<file path="src/rtl/song_note_sequencer_pkg.sv">
// song_note_sequencer_pkg: song ROM entry layout, marker codes and FSM state encodings.
//   entry_t packs [7:5] note, [4:1] beats, [0] gap flag.
package song_note_sequencer_pkg;
   localparam int BEATS_W = 4;
   localparam logic [2:0] NOTE_REST = 3'd0;
   localparam logic [BEATS_W-1:0] BEATS_END = '0;
   localparam logic [2:0] S_IDLE  = 3'd0;
   localparam logic [2:0] S_FETCH = 3'd1;
   localparam logic [2:0] S_LATCH = 3'd2;
   localparam logic [2:0] S_PLAY  = 3'd3;
   localparam logic [2:0] S_GAP   = 3'd4;
   typedef struct packed {
      logic [2:0]         note;
      logic [BEATS_W-1:0] beats;
      logic               gap;
   } entry_t;
endpackage

</file>
<file path="src/rtl/song_note_sequencer_beat_timer.sv">
// song_note_sequencer_beat_timer: counts LEN cycles per beat over a loaded number of beats.
//   clk, rst_n : clock, async active-low reset
//   load       : restart with cycle count 0 and beat count = beats
//   run        : advance one cycle
//   expired    : high during the final cycle of the final beat (while run)
module song_note_sequencer_beat_timer
   import song_note_sequencer_pkg::*;
#(
   parameter int LEN = 4
) (
   input  logic               clk,
   input  logic               rst_n,
   input  logic               load,
   input  logic               run,
   input  logic [BEATS_W-1:0] beats,
   output logic               expired
);
   localparam int W = LEN > 1 ? $clog2(LEN) : 1;
   logic [W-1:0]       cnt;
   logic [BEATS_W-1:0] left;
   logic               wrap;
   assign wrap    = cnt == W'(LEN - 1);
   assign expired = run && wrap && left == BEATS_W'(1);
   always_ff @(posedge clk or negedge rst_n)
      if (!rst_n) begin
         cnt  <= '0;
         left <= '0;
      end else if (load) begin
         cnt  <= '0;
         left <= beats;
      end else if (run) begin
         cnt  <= wrap ? '0 : cnt + 1'b1;
         left <= wrap ? left - 1'b1 : left;
      end
endmodule

</file>
<file path="src/rtl/song_note_sequencer.sv">
// song_note_sequencer: steps a song ROM and drives note_number/en for the buzzer tone stage.
//   start/stop/loop_en : playback control (stop has priority)
//   rom_addr/rom_data  : synchronous song ROM, data valid one cycle after address
//   note_number/en     : registered note and tone enable
//   busy/done          : playback active, one-cycle natural end-of-song pulse
module song_note_sequencer
   import song_note_sequencer_pkg::*;
#(
   parameter int BEAT_CYCLES = 25_000_000,
   parameter int GAP_CYCLES  = 2_500_000,
   parameter int SONG_LEN    = 32,
   parameter int ADDR_W      = 5
) (
   input  logic              clk,
   input  logic              rst_n,
   input  logic              start,
   input  logic              stop,
   input  logic              loop_en,
   output logic [ADDR_W-1:0] rom_addr,
   input  logic [7:0]        rom_data,
   output logic [2:0]        note_number,
   output logic              en,
   output logic              busy,
   output logic              done
);
   logic [2:0] state;
   logic       gap_flag;
   logic       play_exp, gap_exp, step, song_end;
   entry_t     ent;
   assign ent = rom_data;
   // step: current entry finished normally; song_end: marker seen or last entry finished
   assign step     = (state == S_PLAY && play_exp && !gap_flag) || (state == S_GAP && gap_exp);
   assign song_end = (state == S_LATCH && ent.beats == BEATS_END) ||
                     (step && rom_addr == ADDR_W'(SONG_LEN - 1));
   song_note_sequencer_beat_timer #(.LEN(BEAT_CYCLES)) u_play (
      .clk(clk), .rst_n(rst_n), .load(state == S_LATCH), .run(state == S_PLAY),
      .beats(ent.beats), .expired(play_exp)
   );
   song_note_sequencer_beat_timer #(.LEN(GAP_CYCLES)) u_gap (
      .clk(clk), .rst_n(rst_n), .load(state == S_PLAY && play_exp), .run(state == S_GAP),
      .beats(BEATS_W'(1)), .expired(gap_exp)
   );
   always_ff @(posedge clk or negedge rst_n)
      if (!rst_n) begin
         state       <= S_IDLE;
         rom_addr    <= '0;
         note_number <= '0;
         en          <= 1'b0;
         busy        <= 1'b0;
         done        <= 1'b0;
         gap_flag    <= 1'b0;
      end else begin
         done <= 1'b0;
         if (stop) begin
            state       <= S_IDLE;
            rom_addr    <= '0;
            note_number <= '0;
            en          <= 1'b0;
            busy        <= 1'b0;
         end else if (song_end) begin
            if (loop_en) begin
               rom_addr <= '0;
               state    <= S_FETCH;
            end else begin
               state       <= S_IDLE;
               note_number <= '0;
               en          <= 1'b0;
               busy        <= 1'b0;
               done        <= 1'b1;
            end
         end else if (step) begin
            rom_addr <= rom_addr + 1'b1;
            state    <= S_FETCH;
         end else
            case (state)
               S_IDLE:
                  if (start) begin
                     rom_addr <= '0;
                     busy     <= 1'b1;
                     state    <= S_FETCH;
                  end
               S_FETCH: state <= S_LATCH;
               S_LATCH: begin
                  note_number <= ent.note;
                  en          <= ent.note != NOTE_REST;
                  gap_flag    <= ent.gap;
                  state       <= S_PLAY;
               end
               // only the gap case reaches here; the no-gap case is a step
               S_PLAY:
                  if (play_exp) begin
                     en    <= 1'b0;
                     state <= S_GAP;
                  end
               default: ;
            endcase
      end
endmodule

</file>
<file path="config.mk">
export PLATFORM = ihp-sg13g2
export DESIGN_NAME = song_note_sequencer
export DESIGN_NICKNAME = d
export VERILOG_FILES = /design/src/rtl/song_note_sequencer_pkg.sv /design/src/rtl/song_note_sequencer_beat_timer.sv /design/src/rtl/song_note_sequencer.sv
export SDC_FILE = /design/constraint.sdc
export NUM_CORES = 1
export LEC_CHECK = 0
export ABC_AREA = 1
export BUFFER_PORTS_ARGS = -buffer_cell sg13g2_buf_4
export CAP_MARGIN = 20
export CORE_MARGIN = 24
export CORE_UTILIZATION = 60
export DETAILED_ROUTE_END_ITERATION = 7
export PLACE_DENSITY = 0.81
export SLEW_MARGIN = 20
export SYNTH_ARGS = -nofsm -noshare
export SYNTH_HDL_FRONTEND = slang
export SYNTH_SLANG_ARGS = --single-unit
</file>
<file path="constraint.sdc">
create_clock -name clk -period 1.7 [get_ports clk]
set_input_delay 0.255 -clock clk [delete_from_list [all_inputs] [get_ports clk]]
set_output_delay 0.255 -clock clk [all_outputs]
set_load 0.005 [all_outputs]
</file>
After elaboration in Yosys (flattened, before gate mapping)
Cells that the tools add are included.
Widths: inputs -> output; s select.
{ "classes": {"addsub": 5, "n_mul": 0, "div_mod_pow": 0, "order_cmp": 0, "n_eq_ne": 15, "n_shift": 0, "muxes": 44, "bitwise": 3, "reduce_logical": 34} }
{ "ops": {"columns": ["operator", "n"], "rows": [
  ["$mux 25", 3],
  ["$mux 22", 3],
  ["$mux 3", 10],
  ["$mux 5", 6],
  ["$add 25x1->25 const B", 1],
  ["$eq 25x25->1 const B", 1],
  ["$mux 4", 6],
  ["$add 22x1->22 const B", 1],
  ["$eq 22x22->1 const B", 1],
  ["$mux 1", 14],
  ["$pmux 3 s4", 1],
  ["$reduce_and 4->1", 3],
  ["$reduce_bool 3->1", 4],
  ["$reduce_bool 4->1", 3],
  ["$ne 5x5->1 const B", 2],
  ["$logic_and 1x1->1", 9],
  ["$reduce_and 3->1", 3],
  ["$eq 4x1->1 const B", 2],
  ["$reduce_bool 2->1", 4],
  ["$sub 4x1->4 const B", 2],
  ["$reduce_bool 7->1", 1],
  ["$eq 3x2->1 const B", 2],
  ["$ne 3x3->1 const B", 2],
  ["$add 5x1->5 const B", 1],
  ["other kinds (12)", 16]
]} }
{ "totals": {"regBits": 70, "latch_bits": 0, "ram_bits": 0, "mem_bits_ro": 0, "in_bits": 13, "word_cells": 112, "n_memories": 0} }

Longest topological paths before layout
Gate-level depths: netlist of run 1.
{ "depth": {"ltp_word": 10, "depth_mapped": 14, "depth_no_buf": 14} }

Modules after synthesis
From an unflattened synthesis of run 1, not the netlist that was laid out.
{ "unflattened": {"cells_unflattened": 497, "hier_area_um2": 7056.1} }
{ "by_module_without_submodules": {"columns": ["mod", "instances", "cells_per_inst", "area_each_um2", "seq_area_each_um2"], "rows": [
  ["song_note_sequencer_beat_timer at u_play", 1, 203, 2881.2, 1420.7],
  ["song_note_sequencer_beat_timer at u_gap", 1, 174, 2522.0, 1273.7],
  ["song_note_sequencer", 1, 120, 1652.8, 734.8]
]} }

Worst setup path after synthesis of run 1
No wires, ideal clock.
{ "synth_path": {"path_type": "register -> register", "from": "reg state[1]", "to": "reg rom_addr[0]", "arrival_ns": 1.229, "path_slack_ns": 0.340, "stages_incl_launch_ff": 12, "period_less_slack_ns": 1.360, "cell_sequence": "dfrbpq_1 -> inv_4 -> nor2_2 -> buf_8 -> nand2_2 -> nor2_1 -> nand3_1 -> nand3_1 -> nand3_1 -> o21ai_1 -> nand2_1 -> o21ai_1"} }
{ "synth_via": {"elab_chain_len": 10} }
{ "synth_rtl": {"columns": ["item", "line", "rtl"], "rows": [
  ["from (decl)", "song_note_sequencer.sv:26", "logic [2:0] state;"],
  ["from (signal assigned)", "song_note_sequencer.sv:45", "state <= S_IDLE;"],
  ["from (signal assigned)", "song_note_sequencer.sv:55", "state <= S_IDLE;"],
  ["from (signal assigned)", "song_note_sequencer.sv:63", "state <= S_FETCH;"],
  ["$eq 3x2->1", "song_note_sequencer.sv:32, song_note_sequencer.sv:36", null],
  ["$logic_and 1x1->1 (2 in a row)", "song_note_sequencer_beat_timer.sv:23", "assign expired = run && wrap && left == BEATS_W'(1);"],
  ["$logic_and 1x1->1 (2 in a row)", "song_note_sequencer.sv:32", "assign step = (state == S_PLAY && play_exp && !gap_flag) || (state == S_GAP && gap_exp);"],
  ["$logic_or 1x1->1", "song_note_sequencer.sv:32", null],
  ["$logic_and 1x1->1", "song_note_sequencer.sv:34", "(step && rom_addr == ADDR_W'(SONG_LEN - 1));"],
  ["$logic_or 1x1->1", "song_note_sequencer.sv:33", "assign song_end = (state == S_LATCH && ent.beats == BEATS_END) ||"],
  ["$ne 3x3->1 (no source line) (tied with other cells)", null, null],
  ["$reduce_and 3->1 (no source line) / $mux 5 (equally long branches)", null, null],
  ["to (signal assigned)", "song_note_sequencer.sv:72", "rom_addr <= rom_addr + 1'b1;"],
  ["to (decl)", "song_note_sequencer.sv:19", "output logic [ADDR_W-1:0] rom_addr,"]
]} }
Several ways; a longest one is shown, not always the timed one.
A chain may end at the register's enable or synchronous reset.

Worst setup path after layout of run 1
{ "layout_path": {"from": "reg u_gap.cnt[13]", "to": "reg note_number[0]"} }
{ "layout_via": {"elab_chain_len": 9} }
{ "layout_rtl": {"columns": ["item", "line", "rtl"], "rows": [
  ["from (decl)", "song_note_sequencer_beat_timer.sv:19", "logic [W-1:0] cnt;"],
  ["from (signal assigned)", "song_note_sequencer_beat_timer.sv:32", "cnt <= wrap ? '0 : cnt + 1'b1;"],
  ["$eq 22x22->1 (*)", "song_note_sequencer_beat_timer.sv:22", "assign wrap = cnt == W'(LEN - 1);"],
  ["$logic_and 1x1->1 (*) (2 in a row)", "song_note_sequencer_beat_timer.sv:23", null],
  ["$logic_and 1x1->1 (*)", "song_note_sequencer.sv:32", null],
  ["$logic_or 1x1->1 (*)", "song_note_sequencer.sv:32", null],
  ["$logic_and 1x1->1", "song_note_sequencer.sv:34", null],
  ["$logic_or 1x1->1", "song_note_sequencer.sv:33", null],
  ["$ne 3x2->1 (no source line) (tied with other cells)", null, null],
  ["$reduce_and 3->1 (no source line) / $mux 3 (equally long branches)", null, null],
  ["to (signal assigned)", "song_note_sequencer.sv:84", "note_number <= ent.note;"],
  ["to (decl)", "song_note_sequencer.sv:21", "output logic [2:0] note_number,"]
]} }
Mark *: on every way between the ends. The rest lies on a longest branch, timed or not.

==> flow_results.xml, run 1 <==
<?xml version="1.0" encoding="UTF-8"?>
<metrics>
  <group name="synth">
    <metric name="post-synth-top-count-cell" unit="">sg13g2_nand2_1</metric>
    <metric name="ys_dominant_reg_cell" unit="">sg13g2_dfrbpq_1</metric>
    <metric name="ys_warn_count" unit="">1</metric>
    <metric name="synth.cells.most_frequent" unit="">82 x sg13g2_nand2_1, 72 x sg13g2_nor2_1, 70 x sg13g2_dfrbpq_1</metric>
    <metric name="postSynthAreaPerCell" unit="sq um">13.87</metric>
    <metric name="synth.top_cells.by_area" unit="">sg13g2_dfrbpq_1 49%, sg13g2_nand2_1 8.5%, sg13g2_nor2_1 7.4%</metric>
    <metric name="syn_area" unit="sq um">7034</metric>
    <metric name="synth_largest_area_cell" unit="">sg13g2_dfrbpq_1</metric>
    <metric name="synth-seq-cells" unit="">70</metric>
    <metric name="number_of_standard_cells_after_synthesis" unit="">507</metric>
    <metric name="seq_area_frac_synth" unit="%">48.75</metric>
    <metric name="yosys.area.top_type_share" unit="%">48.75</metric>
    <metric name="yosys.cell_types.count" unit="">29</metric>
    <metric name="syn-num-nets" unit="">520</metric>
  </group>
  <group name="setup_path">
    <metric name="critical_path.endpoint_type" unit="">flop</metric>
    <metric name="crit_fanout" unit="">6</metric>
    <metric name="crit_path_max_delay_cell_type" unit="">sg13g2_dfrbpq_1</metric>
    <metric name="timing.critical_path.from_type" unit="">flop</metric>
    <metric name="cp_slowest_stage_delay" unit="ps">200</metric>
    <metric name="path_cells" unit="">inv_1 &gt; nor2_1 &gt; nand2_1 &gt; nor3_1 &gt; nand4_1 &gt; nand3_1 &gt; nand3_1 &gt; buf_2 &gt; nand3_1 &gt; nand2_1 &gt; o21ai_1</metric>
    <metric name="crit_path_frequent_cell" unit="">sg13g2_nand3_1</metric>
    <metric name="crit_arrival" unit="ps">1740</metric>
    <metric name="timing_worst_setup_path_type" unit="">flop to flop</metric>
    <metric name="critPathRequiredTime" unit="ps">1890</metric>
  </group>
  <group name="sta">
    <metric name="timing.fmax" unit="MHz">643.1</metric>
    <metric name="fanout_violations" unit="">1</metric>
    <metric name="finalMaxSlewViolations" unit="">0</metric>
    <metric name="setup-violations-final" unit="">0</metric>
    <metric name="finalCritPeriodShare" unit="%">91.47</metric>
    <metric name="timing_hold_violations_final" unit="">0</metric>
    <metric name="slew_headroom" unit="%">87.45</metric>
    <metric name="fin_crit" unit="ps">1555</metric>
    <metric name="setup_slack" unit="ps">145.0</metric>
    <metric name="layout_skew" unit="ps">3.550</metric>
    <metric name="worst-slew-pin-transition" unit="ps">314.8</metric>
  </group>
  <group name="clock_network">
    <metric name="cts_inserted_buffers" unit="">17</metric>
    <metric name="clkLatencyLatePin" unit="ps">330</metric>
    <metric name="clk_pin_slew_worst_paths" unit="ps">30</metric>
    <metric name="h-tree-depth" unit="">4</metric>
    <metric name="cts_max_path_buffers" unit="">2</metric>
    <metric name="tritoncts_clock_tree" unit="">done</metric>
    <metric name="root_buffer" unit="">sg13g2_buf_4</metric>
    <metric name="clock-sinks" unit="">70</metric>
    <metric name="cts_hold_repair.buffers" unit="">0</metric>
  </group>
  <group name="global_route">
    <metric name="globalRoute.totalOverflow" unit="">0</metric>
    <metric name="antenna_found_initial" unit="">0</metric>
    <metric name="grtUsageTotal" unit="%">7.326</metric>
    <metric name="grt_start_max_net_pins" unit="">17</metric>
    <metric name="first_pass_grt_wire_length" unit="um">20560</metric>
    <metric name="via_count_of_the_first_global_routing_pass" unit="">3464</metric>
  </group>
  <group name="worst_hold_path">
    <metric name="hold_class" unit="">primary input to flop</metric>
  </group>
  <group name="floorplan">
    <metric name="pin_count" unit="">24</metric>
    <metric name="floorplan.die.width" unit="um">156.3</metric>
    <metric name="taps" unit="">0</metric>
    <metric name="die_height" unit="um">156.3</metric>
    <metric name="num_rows" unit="">27</metric>
    <metric name="placeableCoreArea" unit="sq um">11020</metric>
    <metric name="area_of_the_die" unit="sq um">24420</metric>
    <metric name="initial_utilization" unit="%">63.82</metric>
  </group>
  <group name="drt">
    <metric name="vias" unit="">3569</metric>
    <metric name="drt_drc_violations_left" unit="">0</metric>
    <metric name="detail-route-antenna-nets" unit="">0</metric>
    <metric name="firstDrtPassIters" unit="">4</metric>
    <metric name="drtIter0Drc" unit="">282</metric>
    <metric name="detail_route.vias_per_cell" unit="">6.090</metric>
    <metric name="wl" unit="um">12520</metric>
    <metric name="avgRoutedWirePerCell" unit="um">21.37</metric>
  </group>
  <group name="finish">
    <metric name="layout.core_utilization" unit="%">73.40</metric>
    <metric name="area.growth.synth_to_final" unit="%">15.01</metric>
    <metric name="final_net_count" unit="">591</metric>
    <metric name="layout-drive-gt1-share" unit="%">14.33</metric>
    <metric name="num-fill-cells" unit="">513</metric>
    <metric name="n_antenna_cell" unit="">0</metric>
    <metric name="area.sequential" unit="sq um">3440</metric>
    <metric name="multiInputGateArea" unit="sq um">3159</metric>
  </group>
  <group name="power_and_ir_drop">
    <metric name="ir_drop" unit="mV">7.343</metric>
    <metric name="power.density" unit="nW/um^2">541.0</metric>
    <metric name="power_leakage" unit="nW">228.8</metric>
  </group>
  <group name="place">
    <metric name="numPortBuffers" unit="">23</metric>
    <metric name="post-place-ws" unit="ps">76.32</metric>
    <metric name="place.gp.congestion" unit="">0.4714</metric>
    <metric name="dp_hpwl" unit="um">9396</metric>
  </group>
  <group name="run_status">
    <metric name="run_status" unit="">complete, but fails checks</metric>
    <metric name="violations" unit="">max-fanout violations</metric>
  </group>
  <group name="flow_run">
    <metric name="max-cap-violations" unit="">0</metric>
  </group>
</metrics>
## critical path, delay by kind of cell, from the launching register on
| kind | cells | cell delay, ps |
|---|---|---|
| compound gates | 1 | 50 |
| buf+inv | 2 | 190 |
| flops | 1 | 200 |
| simple gates | 8 | 960 |
## path summary, 6_finish.rpt
kind,from,endpoint,slack [ps],depth (start not counted)
worst min register to register,busy$_DFFE_PN0P_,busy$_DFFE_PN0P_,290,2
worst max-delay path,u_gap.cnt[13]$_DFFE_PN0P_,note_number[0]$_DFFE_PN0P_,140,11
worst max register to register,u_gap.cnt[13]$_DFFE_PN0P_,note_number[0]$_DFFE_PN0P_,140,11
max in group asynchronous,rst_n,u_gap.cnt[14]$_DFFE_PN0P_,1030,3
min in group asynchronous,rst_n,u_play.cnt[3]$_DFFE_PN0P_,140,1
worst min-delay path,stop,done$_DFF_PN0_,80,2
## state kept, by name, indices dropped and copies added (netlist names), 3 cells and up
signal and flops:
u_gap.left 4, u_play.cnt 25, note_number 3, u_play.left 4, u_gap.cnt 22, state 3, rom_addr 5
## kinds of logic after synthesis
logic type             share of synthesized area, %
AND/OR/NAND/NOR                               33.02
buffers and inverters                         7.171
AO/OA/AOI/OAI                                 9.620
flip-flops                                    48.75
XOR/XNOR                                      1.444
## where the power goes
part           internal (mW)  switching (mW)
sequential              2.47          0.0915
combinational          0.237           0.402
clock                  0.726           0.452
## per-layer routing
metal   wire length (um)  global-route usage [%]  vias to the layer above  part of all wire [%]
Metal1                 -                       -                     1870                     -
Metal2              6964                   19.82                     1591                    56
Metal3              4969                   10.53                      106                    40
Metal4               581                       0                        2                   4.6
Metal5                10                       0                        -                 0.080
## through the flow
stage	cell area (sq um)	hold WS, ps	std cells	setup TNS (ps)	power, mW
finish	8090	79.71	586	0	4.377
global route	8090	47.70	586	-19.31	4.577
CTS	7933	67.17	575	0	4.388
detailed placement	7466	281.0	547	0	3.200
global placement	7466	275.0	547	0	3.178
floorplan	7034	259.2	507	0	2.996
## cell type report
class	instances	area share [%]
sequential	70	42.52
multi-input combinational	355	39.04
timing repair buffer	62	7.827
inverter	72	5.091
clock buffer	17	4.844
clock inverter	10	0.6728
## timing repair
action                     4_1_cts  5_1_grt
setup endpoints to repair        5       38
setup buffers                    1       11
gates resized for setup          1       23
pin swaps                        1       12
## layout by cell type, fill, tap and decap left out, types with 3 or more instances in the layout
master and n:
sg13g2_a221oi_1 4, sg13g2_nor2_2 6, sg13g2_nor2_1 69, sg13g2_nand2_1 77, sg13g2_and3_1 3, sg13g2_nand2_2 11
sg13g2_o21ai_1 33, sg13g2_nand4_1 10, sg13g2_inv_1 75, sg13g2_nor3_2 4, sg13g2_nand3_1 26, sg13g2_dfrbpq_1 64
sg13g2_nand2b_1 11, sg13g2_nor3_1 35, sg13g2_inv_2 5, sg13g2_buf_8 16, sg13g2_buf_2 5, sg13g2_nor2b_2 3
sg13g2_nor2b_1 7, sg13g2_nor4_1 7, sg13g2_xnor2_1 6, sg13g2_buf_4 25, sg13g2_dfrbpq_2 6, sg13g2_and2_1 5
sg13g2_buf_1 33, sg13g2_a21oi_1 30
Note: power is estimated with default switching activity, not from simulation.
==> run 2, diff against run 1 <==
Settings changed: ABC_AREA 1 to default, CORE_UTILIZATION 60 to 61, PLACE_DENSITY 0.81 to 0.82.
==> run 2 against run 1 <==
The flow still finishes with violations (max-fanout violations). Via count fell by 5.4%. Routed wire length fell by 3.4%. Maximum frequency fell by 4.0%. Power fell by 0.92%. Critical path depth fell by 2. Design area fell by 0.58%. Critical path type unchanged. Critical endpoint is now note_number[1]$_DFFE_PN0P_.
==> flow_results.xml, run 2 <==
<?xml version="1.0" encoding="UTF-8"?>
<metrics>
  <group name="synth">
    <metric name="post-synth-top-count-cell" unit="">sg13g2_dfrbpq_1</metric>
    <metric name="yosys.area.top_type_share" unit="%">48.23</metric>
    <metric name="postSynthAreaPerCell" unit="sq um">15.59</metric>
    <metric name="ys_dominant_reg_cell" unit="">sg13g2_dfrbpq_1</metric>
    <metric name="synth-seq-cells" unit="">70</metric>
    <metric name="seq_area_frac_synth" unit="%">48.23</metric>
    <metric name="synth_largest_area_cell" unit="">sg13g2_dfrbpq_1</metric>
    <metric name="ys_warn_count" unit="">1</metric>
    <metric name="syn-num-nets" unit="">469</metric>
    <metric name="syn_area" unit="sq um">7111</metric>
    <metric name="number_of_standard_cells_after_synthesis" unit="">456</metric>
    <metric name="synth.top_cells.by_area" unit="">sg13g2_dfrbpq_1 48%, sg13g2_nor2_1 6.4%, sg13g2_xor2_1 4.1%</metric>
    <metric name="yosys.cell_types.count" unit="">33</metric>
    <metric name="synth.cells.most_frequent" unit="">70 x sg13g2_dfrbpq_1, 63 x sg13g2_nor2_1, 39 x sg13g2_nand2_1</metric>
  </group>
  <group name="setup_path">
    <metric name="cp_slowest_stage_delay" unit="ps">240</metric>
    <metric name="crit_fanout" unit="">8</metric>
    <metric name="critical_path.endpoint_type" unit="">flop</metric>
    <metric name="crit_arrival" unit="ps">1830</metric>
    <metric name="timing_worst_setup_path_type" unit="">flop to flop</metric>
    <metric name="critical-path-top-delay-family" unit="">simple AND/OR/NAND/NOR gates</metric>
    <metric name="crit_path_frequent_cell" unit="">sg13g2_nand4_1</metric>
    <metric name="timing.critical_path.from_type" unit="">flop</metric>
    <metric name="worst-path-buf-inv" unit="">2</metric>
    <metric name="critPathRequiredTime" unit="ps">1910</metric>
    <metric name="path_cells" unit="">nand4_1 &gt; buf_1 &gt; nor3_1 &gt; nand4_1 &gt; nand3_1 &gt; buf_2 &gt; or2_1 &gt; nor2b_1 &gt; a21o_1</metric>
    <metric name="crit_path_max_delay_cell_type" unit="">sg13g2_dfrbpq_1</metric>
  </group>
  <group name="clock_network">
    <metric name="clock-sinks" unit="">70</metric>
    <metric name="cts_inserted_buffers" unit="">17</metric>
    <metric name="clkLatencyLatePin" unit="ps">330</metric>
    <metric name="clk_pin_slew_worst_paths" unit="ps">30</metric>
    <metric name="cts_hold_repair.buffers" unit="">0</metric>
    <metric name="tritoncts_clock_tree" unit="">done</metric>
    <metric name="h-tree-depth" unit="">4</metric>
    <metric name="cts_max_path_buffers" unit="">2</metric>
    <metric name="root_buffer" unit="">sg13g2_buf_4</metric>
  </group>
  <group name="sta">
    <metric name="slew_headroom" unit="%">86.73</metric>
    <metric name="worst-slew-pin-transition" unit="ps">332.9</metric>
    <metric name="layout_skew" unit="ps">5.283</metric>
    <metric name="timing.fmax" unit="MHz">617.4</metric>
    <metric name="finalMaxSlewViolations" unit="">0</metric>
    <metric name="timing_hold_violations_final" unit="">0</metric>
    <metric name="fanout_violations" unit="">1</metric>
    <metric name="fin_crit" unit="ps">1620</metric>
    <metric name="tns" unit="ps">0</metric>
    <metric name="finalCritPeriodShare" unit="%">95.28</metric>
    <metric name="whs" unit="ps">69.07</metric>
    <metric name="setup-violations-final" unit="">0</metric>
    <metric name="rsz_0062_raised_after_global_routing" unit="">no</metric>
  </group>
  <group name="power_and_ir_drop">
    <metric name="power_frac_clock" unit="%">27.2</metric>
    <metric name="finalPower" unit="mW">4.336</metric>
    <metric name="power_frac_comb" unit="%">13.4</metric>
    <metric name="power_leakage" unit="nW">230.6</metric>
    <metric name="intPower" unit="mW">3.424</metric>
    <metric name="ir_drop" unit="mV">10.86</metric>
    <metric name="seq_power_share" unit="%">59.3</metric>
    <metric name="power.density" unit="nW/um^2">539.1</metric>
    <metric name="power.net_switching" unit="uW">912.5</metric>
    <metric name="switching_power_as_a_share_of_total_power" unit="%">21.04</metric>
  </group>
  <group name="floorplan">
    <metric name="num_rows" unit="">27</metric>
    <metric name="die_height" unit="um">156.0</metric>
    <metric name="initial_utilization" unit="%">64.80</metric>
    <metric name="taps" unit="">0</metric>
    <metric name="area_of_the_die" unit="sq um">24330</metric>
    <metric name="pin_count" unit="">24</metric>
    <metric name="placeableCoreArea" unit="sq um">10970</metric>
    <metric name="floorplan.die.width" unit="um">156.0</metric>
  </group>
  <group name="finish">
    <metric name="area.growth.synth_to_final" unit="%">13.12</metric>
    <metric name="multiInputGateArea" unit="sq um">3348</metric>
    <metric name="num-fill-cells" unit="">488</metric>
    <metric name="leading_registers_by_flop_count" unit="">u_play.cnt: 25 flops, u_gap.cnt: 22 flops, rom_addr: 5 flops</metric>
    <metric name="final_net_count" unit="">534</metric>
    <metric name="area.sequential" unit="sq um">3429</metric>
    <metric name="top_register" unit="">u_play.cnt</metric>
    <metric name="largest_register_ffs" unit="">25</metric>
    <metric name="layout-drive-gt1-share" unit="%">9.452</metric>
    <metric name="n_antenna_cell" unit="">0</metric>
    <metric name="most-common-layout-cells" unit="">70 x sg13g2_dfrbpq_1, 63 x sg13g2_nor2_1, 43 x sg13g2_buf_1, 39 x sg13g2_nand2_1, 37 x sg13g2_inv_1</metric>
    <metric name="mostFrequentLayoutCell" unit="">sg13g2_dfrbpq_1</metric>
    <metric name="post_layout_cell_count" unit="">529</metric>
  </group>
  <group name="drt">
    <metric name="detail-route-antenna-nets" unit="">0</metric>
    <metric name="firstDrtPassIters" unit="">4</metric>
    <metric name="detail_route.vias_per_cell" unit="">6.382</metric>
    <metric name="drtIter0Drc" unit="">195</metric>
    <metric name="vias" unit="">3376</metric>
    <metric name="wl" unit="um">12100</metric>
    <metric name="avgRoutedWirePerCell" unit="um">22.87</metric>
    <metric name="drt_drc_violations_left" unit="">0</metric>
  </group>
  <group name="global_route">
    <metric name="globalRoute.totalOverflow" unit="">0</metric>
    <metric name="via_count_of_the_first_global_routing_pass" unit="">3240</metric>
    <metric name="grtUsageTotal" unit="%">6.917</metric>
    <metric name="first_pass_grt_wire_length" unit="um">19420</metric>
    <metric name="antenna_found_initial" unit="">0</metric>
    <metric name="grt_start_max_net_pins" unit="">17</metric>
  </group>
  <group name="place">
    <metric name="placed_cells" unit="">494</metric>
    <metric name="dp_hpwl" unit="um">9167</metric>
    <metric name="numPortBuffers" unit="">23</metric>
    <metric name="place.gp.congestion" unit="">0.4802</metric>
  </group>
  <group name="worst_hold_path">
    <metric name="hold_class" unit="">primary input to flop</metric>
  </group>
  <group name="flow_run">
    <metric name="max-cap-violations" unit="">0</metric>
  </group>
  <group name="run_status">
    <metric name="run_status" unit="">complete, but fails checks</metric>
    <metric name="violations" unit="">max-fanout violations</metric>
  </group>
</metrics>
## run 2: routing by layer
metal / vias up / part of all wire [%] / track usage (%) / wire (um)
Metal1: 1736 / - / - / -
Metal5: - / 0.26 / 0 / 31
Metal3: 100 / 41 / 10.30 / 4996
Metal2: 1535 / 54 / 18.29 / 6511
Metal4: 5 / 4.6 / 0 / 559
## run 2: timing repair
item,4_1_cts,5_1_grt
resized for setup,0,3
setup endpoints to repair,0,17
setup buffers,0,8
## run 2: metrics by stage
stage | setup slack [ps] | utilization, % | area, sq um
after floorplan | 255.2 | - | 7111
after global placement | 143.2 | 68.40 | 7506
after detailed placement | 94.90 | 68.40 | 7506
after CTS | 59.74 | 72.47 | 7953
after global routing | 4.946 | 73.30 | 8043
final | 80.29 | 73.30 | 8043
## run 2: power groups by stage
stage          combinational (mW)  sequential, mW  clock, mW
2_1_floorplan               0.413            2.56          0
3_3_place_gp                0.545            2.59          0
3_5_place_dp                0.563            2.59          0
4_1_cts                     0.568            2.57       1.20
5_1_grt                     0.648            2.59       1.27
6_report                    0.582            2.57       1.18
## run 2: logic make-up (layout without fill, tap and decap cells)
| logic type | after synthesis | count (layout) | share of synthesized area [%] |
|---|---|---|---|
| and+or+nand+nor | 231 | 231 | 28.78 |
| DFF | 70 | 70 | 48.23 |
| AOI/OAI and AO/OA | 63 | 63 | 9.129 |
| buffers and inverters | 50 | 123 | 5.078 |
| xor gates and xnor gates | 38 | 38 | 7.758 |
| muxes | 4 | 4 | 1.021 |
## run 2: cell type report
class                           instances  area share, %
Clock inverter                         10         0.6767
Timing Repair Buffer                   69          8.369
Inverter                               27          1.827
Sequential cell                        70          42.63
Clock buffer                           17          4.873
Multi-Input combinational cell        336          41.62
## run 2: final timing paths
kind / start / to / slack [ps] / cells past startpoint
setup / recovery: u_play.cnt[0]$_DFFE_PN0P_ / note_number[1]$_DFFE_PN0P_ / 80 / 9
hold / removal: loop_en / done$_DFF_PN0_ / 70 / 2
setup reg to reg: u_play.cnt[0]$_DFFE_PN0P_ / note_number[1]$_DFFE_PN0P_ / 80 / 9
hold reg to reg: u_play.cnt[13]$_DFFE_PN0P_ / u_play.cnt[13]$_DFFE_PN0P_ / 300 / 2
max in group asynchronous: rst_n / u_play.cnt[4]$_DFFE_PN0P_ / 1050 / 3
min in group asynchronous: rst_n / u_gap.cnt[10]$_DFFE_PN0P_ / 250 / 2
==> run 3, diff against run 2 <==
Settings changed: CORE_ASPECT_RATIO from default to 2.
==> run 3 against run 2 <==
Design area increased by 4.6%. The run still ends with max-fanout violations unresolved. Flip-flop and latch count is the same. Clock-buffer cell count did not move.
==> flow_results.xml, run 3 (same netlist as run 2, synthesis figures left out) <==
<?xml version="1.0" encoding="UTF-8"?>
<metrics>
  <group name="floorplan">
    <metric name="floorplan.die.width" unit="um">124.3</metric>
    <metric name="taps" unit="">0</metric>
    <metric name="initial_utilization" unit="%">63.20</metric>
    <metric name="area_of_the_die" unit="sq um">24950</metric>
    <metric name="num_rows" unit="">39</metric>
    <metric name="die_height" unit="um">200.7</metric>
    <metric name="pin_count" unit="">24</metric>
    <metric name="placeableCoreArea" unit="sq um">11250</metric>
  </group>
  <group name="drt">
    <metric name="firstDrtPassIters" unit="">4</metric>
    <metric name="detail-route-antenna-nets" unit="">0</metric>
    <metric name="drt_drc_violations_left" unit="">0</metric>
    <metric name="avgRoutedWirePerCell" unit="um">25.25</metric>
    <metric name="drtIter0Drc" unit="">272</metric>
    <metric name="vias" unit="">3460</metric>
    <metric name="detail_route.vias_per_cell" unit="">6.516</metric>
    <metric name="wl" unit="um">13410</metric>
  </group>
  <group name="finish">
    <metric name="n_antenna_cell" unit="">0</metric>
    <metric name="area.sequential" unit="sq um">3429</metric>
    <metric name="largest_register_ffs" unit="">25</metric>
    <metric name="top_register" unit="">u_play.cnt</metric>
    <metric name="layout-drive-gt1-share" unit="%">9.793</metric>
    <metric name="num-fill-cells" unit="">486</metric>
    <metric name="leading_registers_by_flop_count" unit="">u_play.cnt: 25 flops, u_gap.cnt: 22 flops, rom_addr: 5 flops</metric>
    <metric name="layout.core_utilization" unit="%">74.79</metric>
    <metric name="multiInputGateArea" unit="sq um">3339</metric>
    <metric name="area.growth.synth_to_final" unit="%">18.35</metric>
    <metric name="mostFrequentLayoutCell" unit="">sg13g2_dfrbpq_1</metric>
    <metric name="most-common-layout-cells" unit="">70 x sg13g2_dfrbpq_1, 63 x sg13g2_nor2_1, 43 x sg13g2_buf_1, 39 x sg13g2_nand2_1, 37 x sg13g2_inv_1</metric>
    <metric name="final_net_count" unit="">536</metric>
  </group>
  <group name="run_status">
    <metric name="violations" unit="">max-fanout violations</metric>
    <metric name="run_status" unit="">complete, but fails checks</metric>
  </group>
  <group name="worst_hold_path">
    <metric name="hold_class" unit="">primary input to flop</metric>
    <metric name="hp-start" unit="">loop_en</metric>
    <metric name="min_delay_path_depth" unit="">2</metric>
  </group>
  <group name="global_route">
    <metric name="globalRoute.totalOverflow" unit="">0</metric>
    <metric name="first_pass_grt_wire_length" unit="um">21730</metric>
    <metric name="grt_start_max_net_pins" unit="">17</metric>
    <metric name="grtUsageTotal" unit="%">7.883</metric>
    <metric name="antenna_found_initial" unit="">0</metric>
    <metric name="via_count_of_the_first_global_routing_pass" unit="">3336</metric>
  </group>
  <group name="clock_network">
    <metric name="clock-sinks" unit="">70</metric>
    <metric name="tritoncts_clock_tree" unit="">done</metric>
    <metric name="root_buffer" unit="">sg13g2_buf_8</metric>
    <metric name="clk_pin_slew_worst_paths" unit="ps">30</metric>
    <metric name="cts_max_path_buffers" unit="">2</metric>
    <metric name="clkLatencyLatePin" unit="ps">300</metric>
    <metric name="cts_inserted_buffers" unit="">17</metric>
    <metric name="h-tree-depth" unit="">4</metric>
  </group>
  <group name="setup_path">
    <metric name="worst_r2r_path_depth" unit="">8</metric>
    <metric name="crit_fanout" unit="">7</metric>
    <metric name="critPathRequiredTime" unit="ps">1870</metric>
    <metric name="setup.worst_path.start" unit="">u_play.cnt[0]$_DFFE_PN0P_</metric>
    <metric name="critical_path.endpoint_type" unit="">flop</metric>
    <metric name="timing.critical_path.from_type" unit="">flop</metric>
    <metric name="timing_worst_setup_path_type" unit="">flop to flop</metric>
    <metric name="critical_path.reg2reg.startpoint" unit="">u_play.cnt[0]$_DFFE_PN0P_</metric>
    <metric name="reg2reg_setup_slack" unit="ps">90</metric>
    <metric name="crit_arrival" unit="ps">1780</metric>
  </group>
  <group name="sta">
    <metric name="slew_headroom" unit="%">85.54</metric>
    <metric name="whs" unit="ps">106.0</metric>
    <metric name="setup-violations-final" unit="">0</metric>
    <metric name="layout_skew" unit="ps">9.859</metric>
    <metric name="finalMaxSlewViolations" unit="">0</metric>
    <metric name="fanout_violations" unit="">1</metric>
    <metric name="timing.fmax" unit="MHz">619.8</metric>
    <metric name="finalCritPeriodShare" unit="%">94.91</metric>
    <metric name="setup_slack" unit="ps">86.49</metric>
    <metric name="worst-slew-pin-transition" unit="ps">362.5</metric>
    <metric name="fin_crit" unit="ps">1614</metric>
    <metric name="timing_hold_violations_final" unit="">0</metric>
  </group>
  <group name="power_and_ir_drop">
    <metric name="power_leakage" unit="nW">233.7</metric>
    <metric name="ir_drop" unit="mV">5.054</metric>
    <metric name="power.density" unit="nW/um^2">614.9</metric>
  </group>
  <group name="place">
    <metric name="dp_hpwl" unit="um">10330</metric>
    <metric name="place.gp.congestion" unit="">0.4935</metric>
    <metric name="post-place-ws" unit="ps">16.55</metric>
    <metric name="numPortBuffers" unit="">23</metric>
  </group>
  <group name="flow_run">
    <metric name="max-cap-violations" unit="">0</metric>
  </group>
</metrics>
run 3: changes by cell type in the layout (fill, tap and decap cells not counted), sizes merged:
cell,before,now
buf,86,88
run 3: stage by stage:
step / area, sq um / power (mW) / setup TNS, ps / std cells
after global placement: 7530 / 3.142 / 0 / 497
after CTS: 8339 / 5.177 / 0 / 524
after floorplan: 7111 / 2.969 / 0 / 456
after global routing: 8415 / 5.353 / -20.13 / 531
after detailed placement: 7530 / 3.169 / 0 / 497
final: 8415 / 5.174 / 0 / 531
run 3: worst paths after layout:
check                                              to
setup / recovery                 state[0]$_DFFE_PN0P_
hold / removal                         done$_DFF_PN0_
setup reg to reg                 state[0]$_DFFE_PN0P_
hold reg to reg            u_play.left[3]$_DFFE_PN0P_
max in group asynchronous   u_play.cnt[4]$_DFFE_PN0P_
min in group asynchronous   u_gap.cnt[14]$_DFFE_PN0P_
run 3: worst max-delay path: stages (launching register included):
cell and delay, ps:
sg13g2_dfrbpq_1 240, sg13g2_nand4_1 140, sg13g2_buf_2 130, sg13g2_nor3_1 140, sg13g2_nand4_1 180, sg13g2_nand3_1 170, sg13g2_nor2_1 70, sg13g2_o21ai_1 210
sg13g2_mux2_1 210
run 3: per-layer routing:
layer | up-vias | routed length (um) | GRT usage, %
Metal3 | 173 | 4142 | 8.497
Metal2 | 1546 | 8019 | 24.40
Metal5 | - | 0 | 0
Metal1 | 1741 | - | -
Metal4 | 0 | 1247 | 0.9305
run 3: area by class of cell:
class                           instances  share of cell area, %
Inverter                               27                  1.746
Clock buffer                           17                  8.905
Multi-Input combinational cell        336                  39.67
Sequential cell                        70                  40.75
Clock inverter                         10                 0.6468
Timing Repair Buffer                   71                  8.279
run 3: power by group:
group	total (mW)	internal, mW	switching [mW]
sequential	2.58	2.46	0.116
combinational	0.595	0.242	0.353
clock	2.00	1.42	0.576
run 3: what timing repair did:
action | CTS | global route
pin swaps | 0 | 8
hold buffers | 0 | 0
setup buffers | 0 | 7
endpoints found under the setup margin | 3 | 41
hold endpoints to repair | 0 | 0
resized for setup | 1 | 2
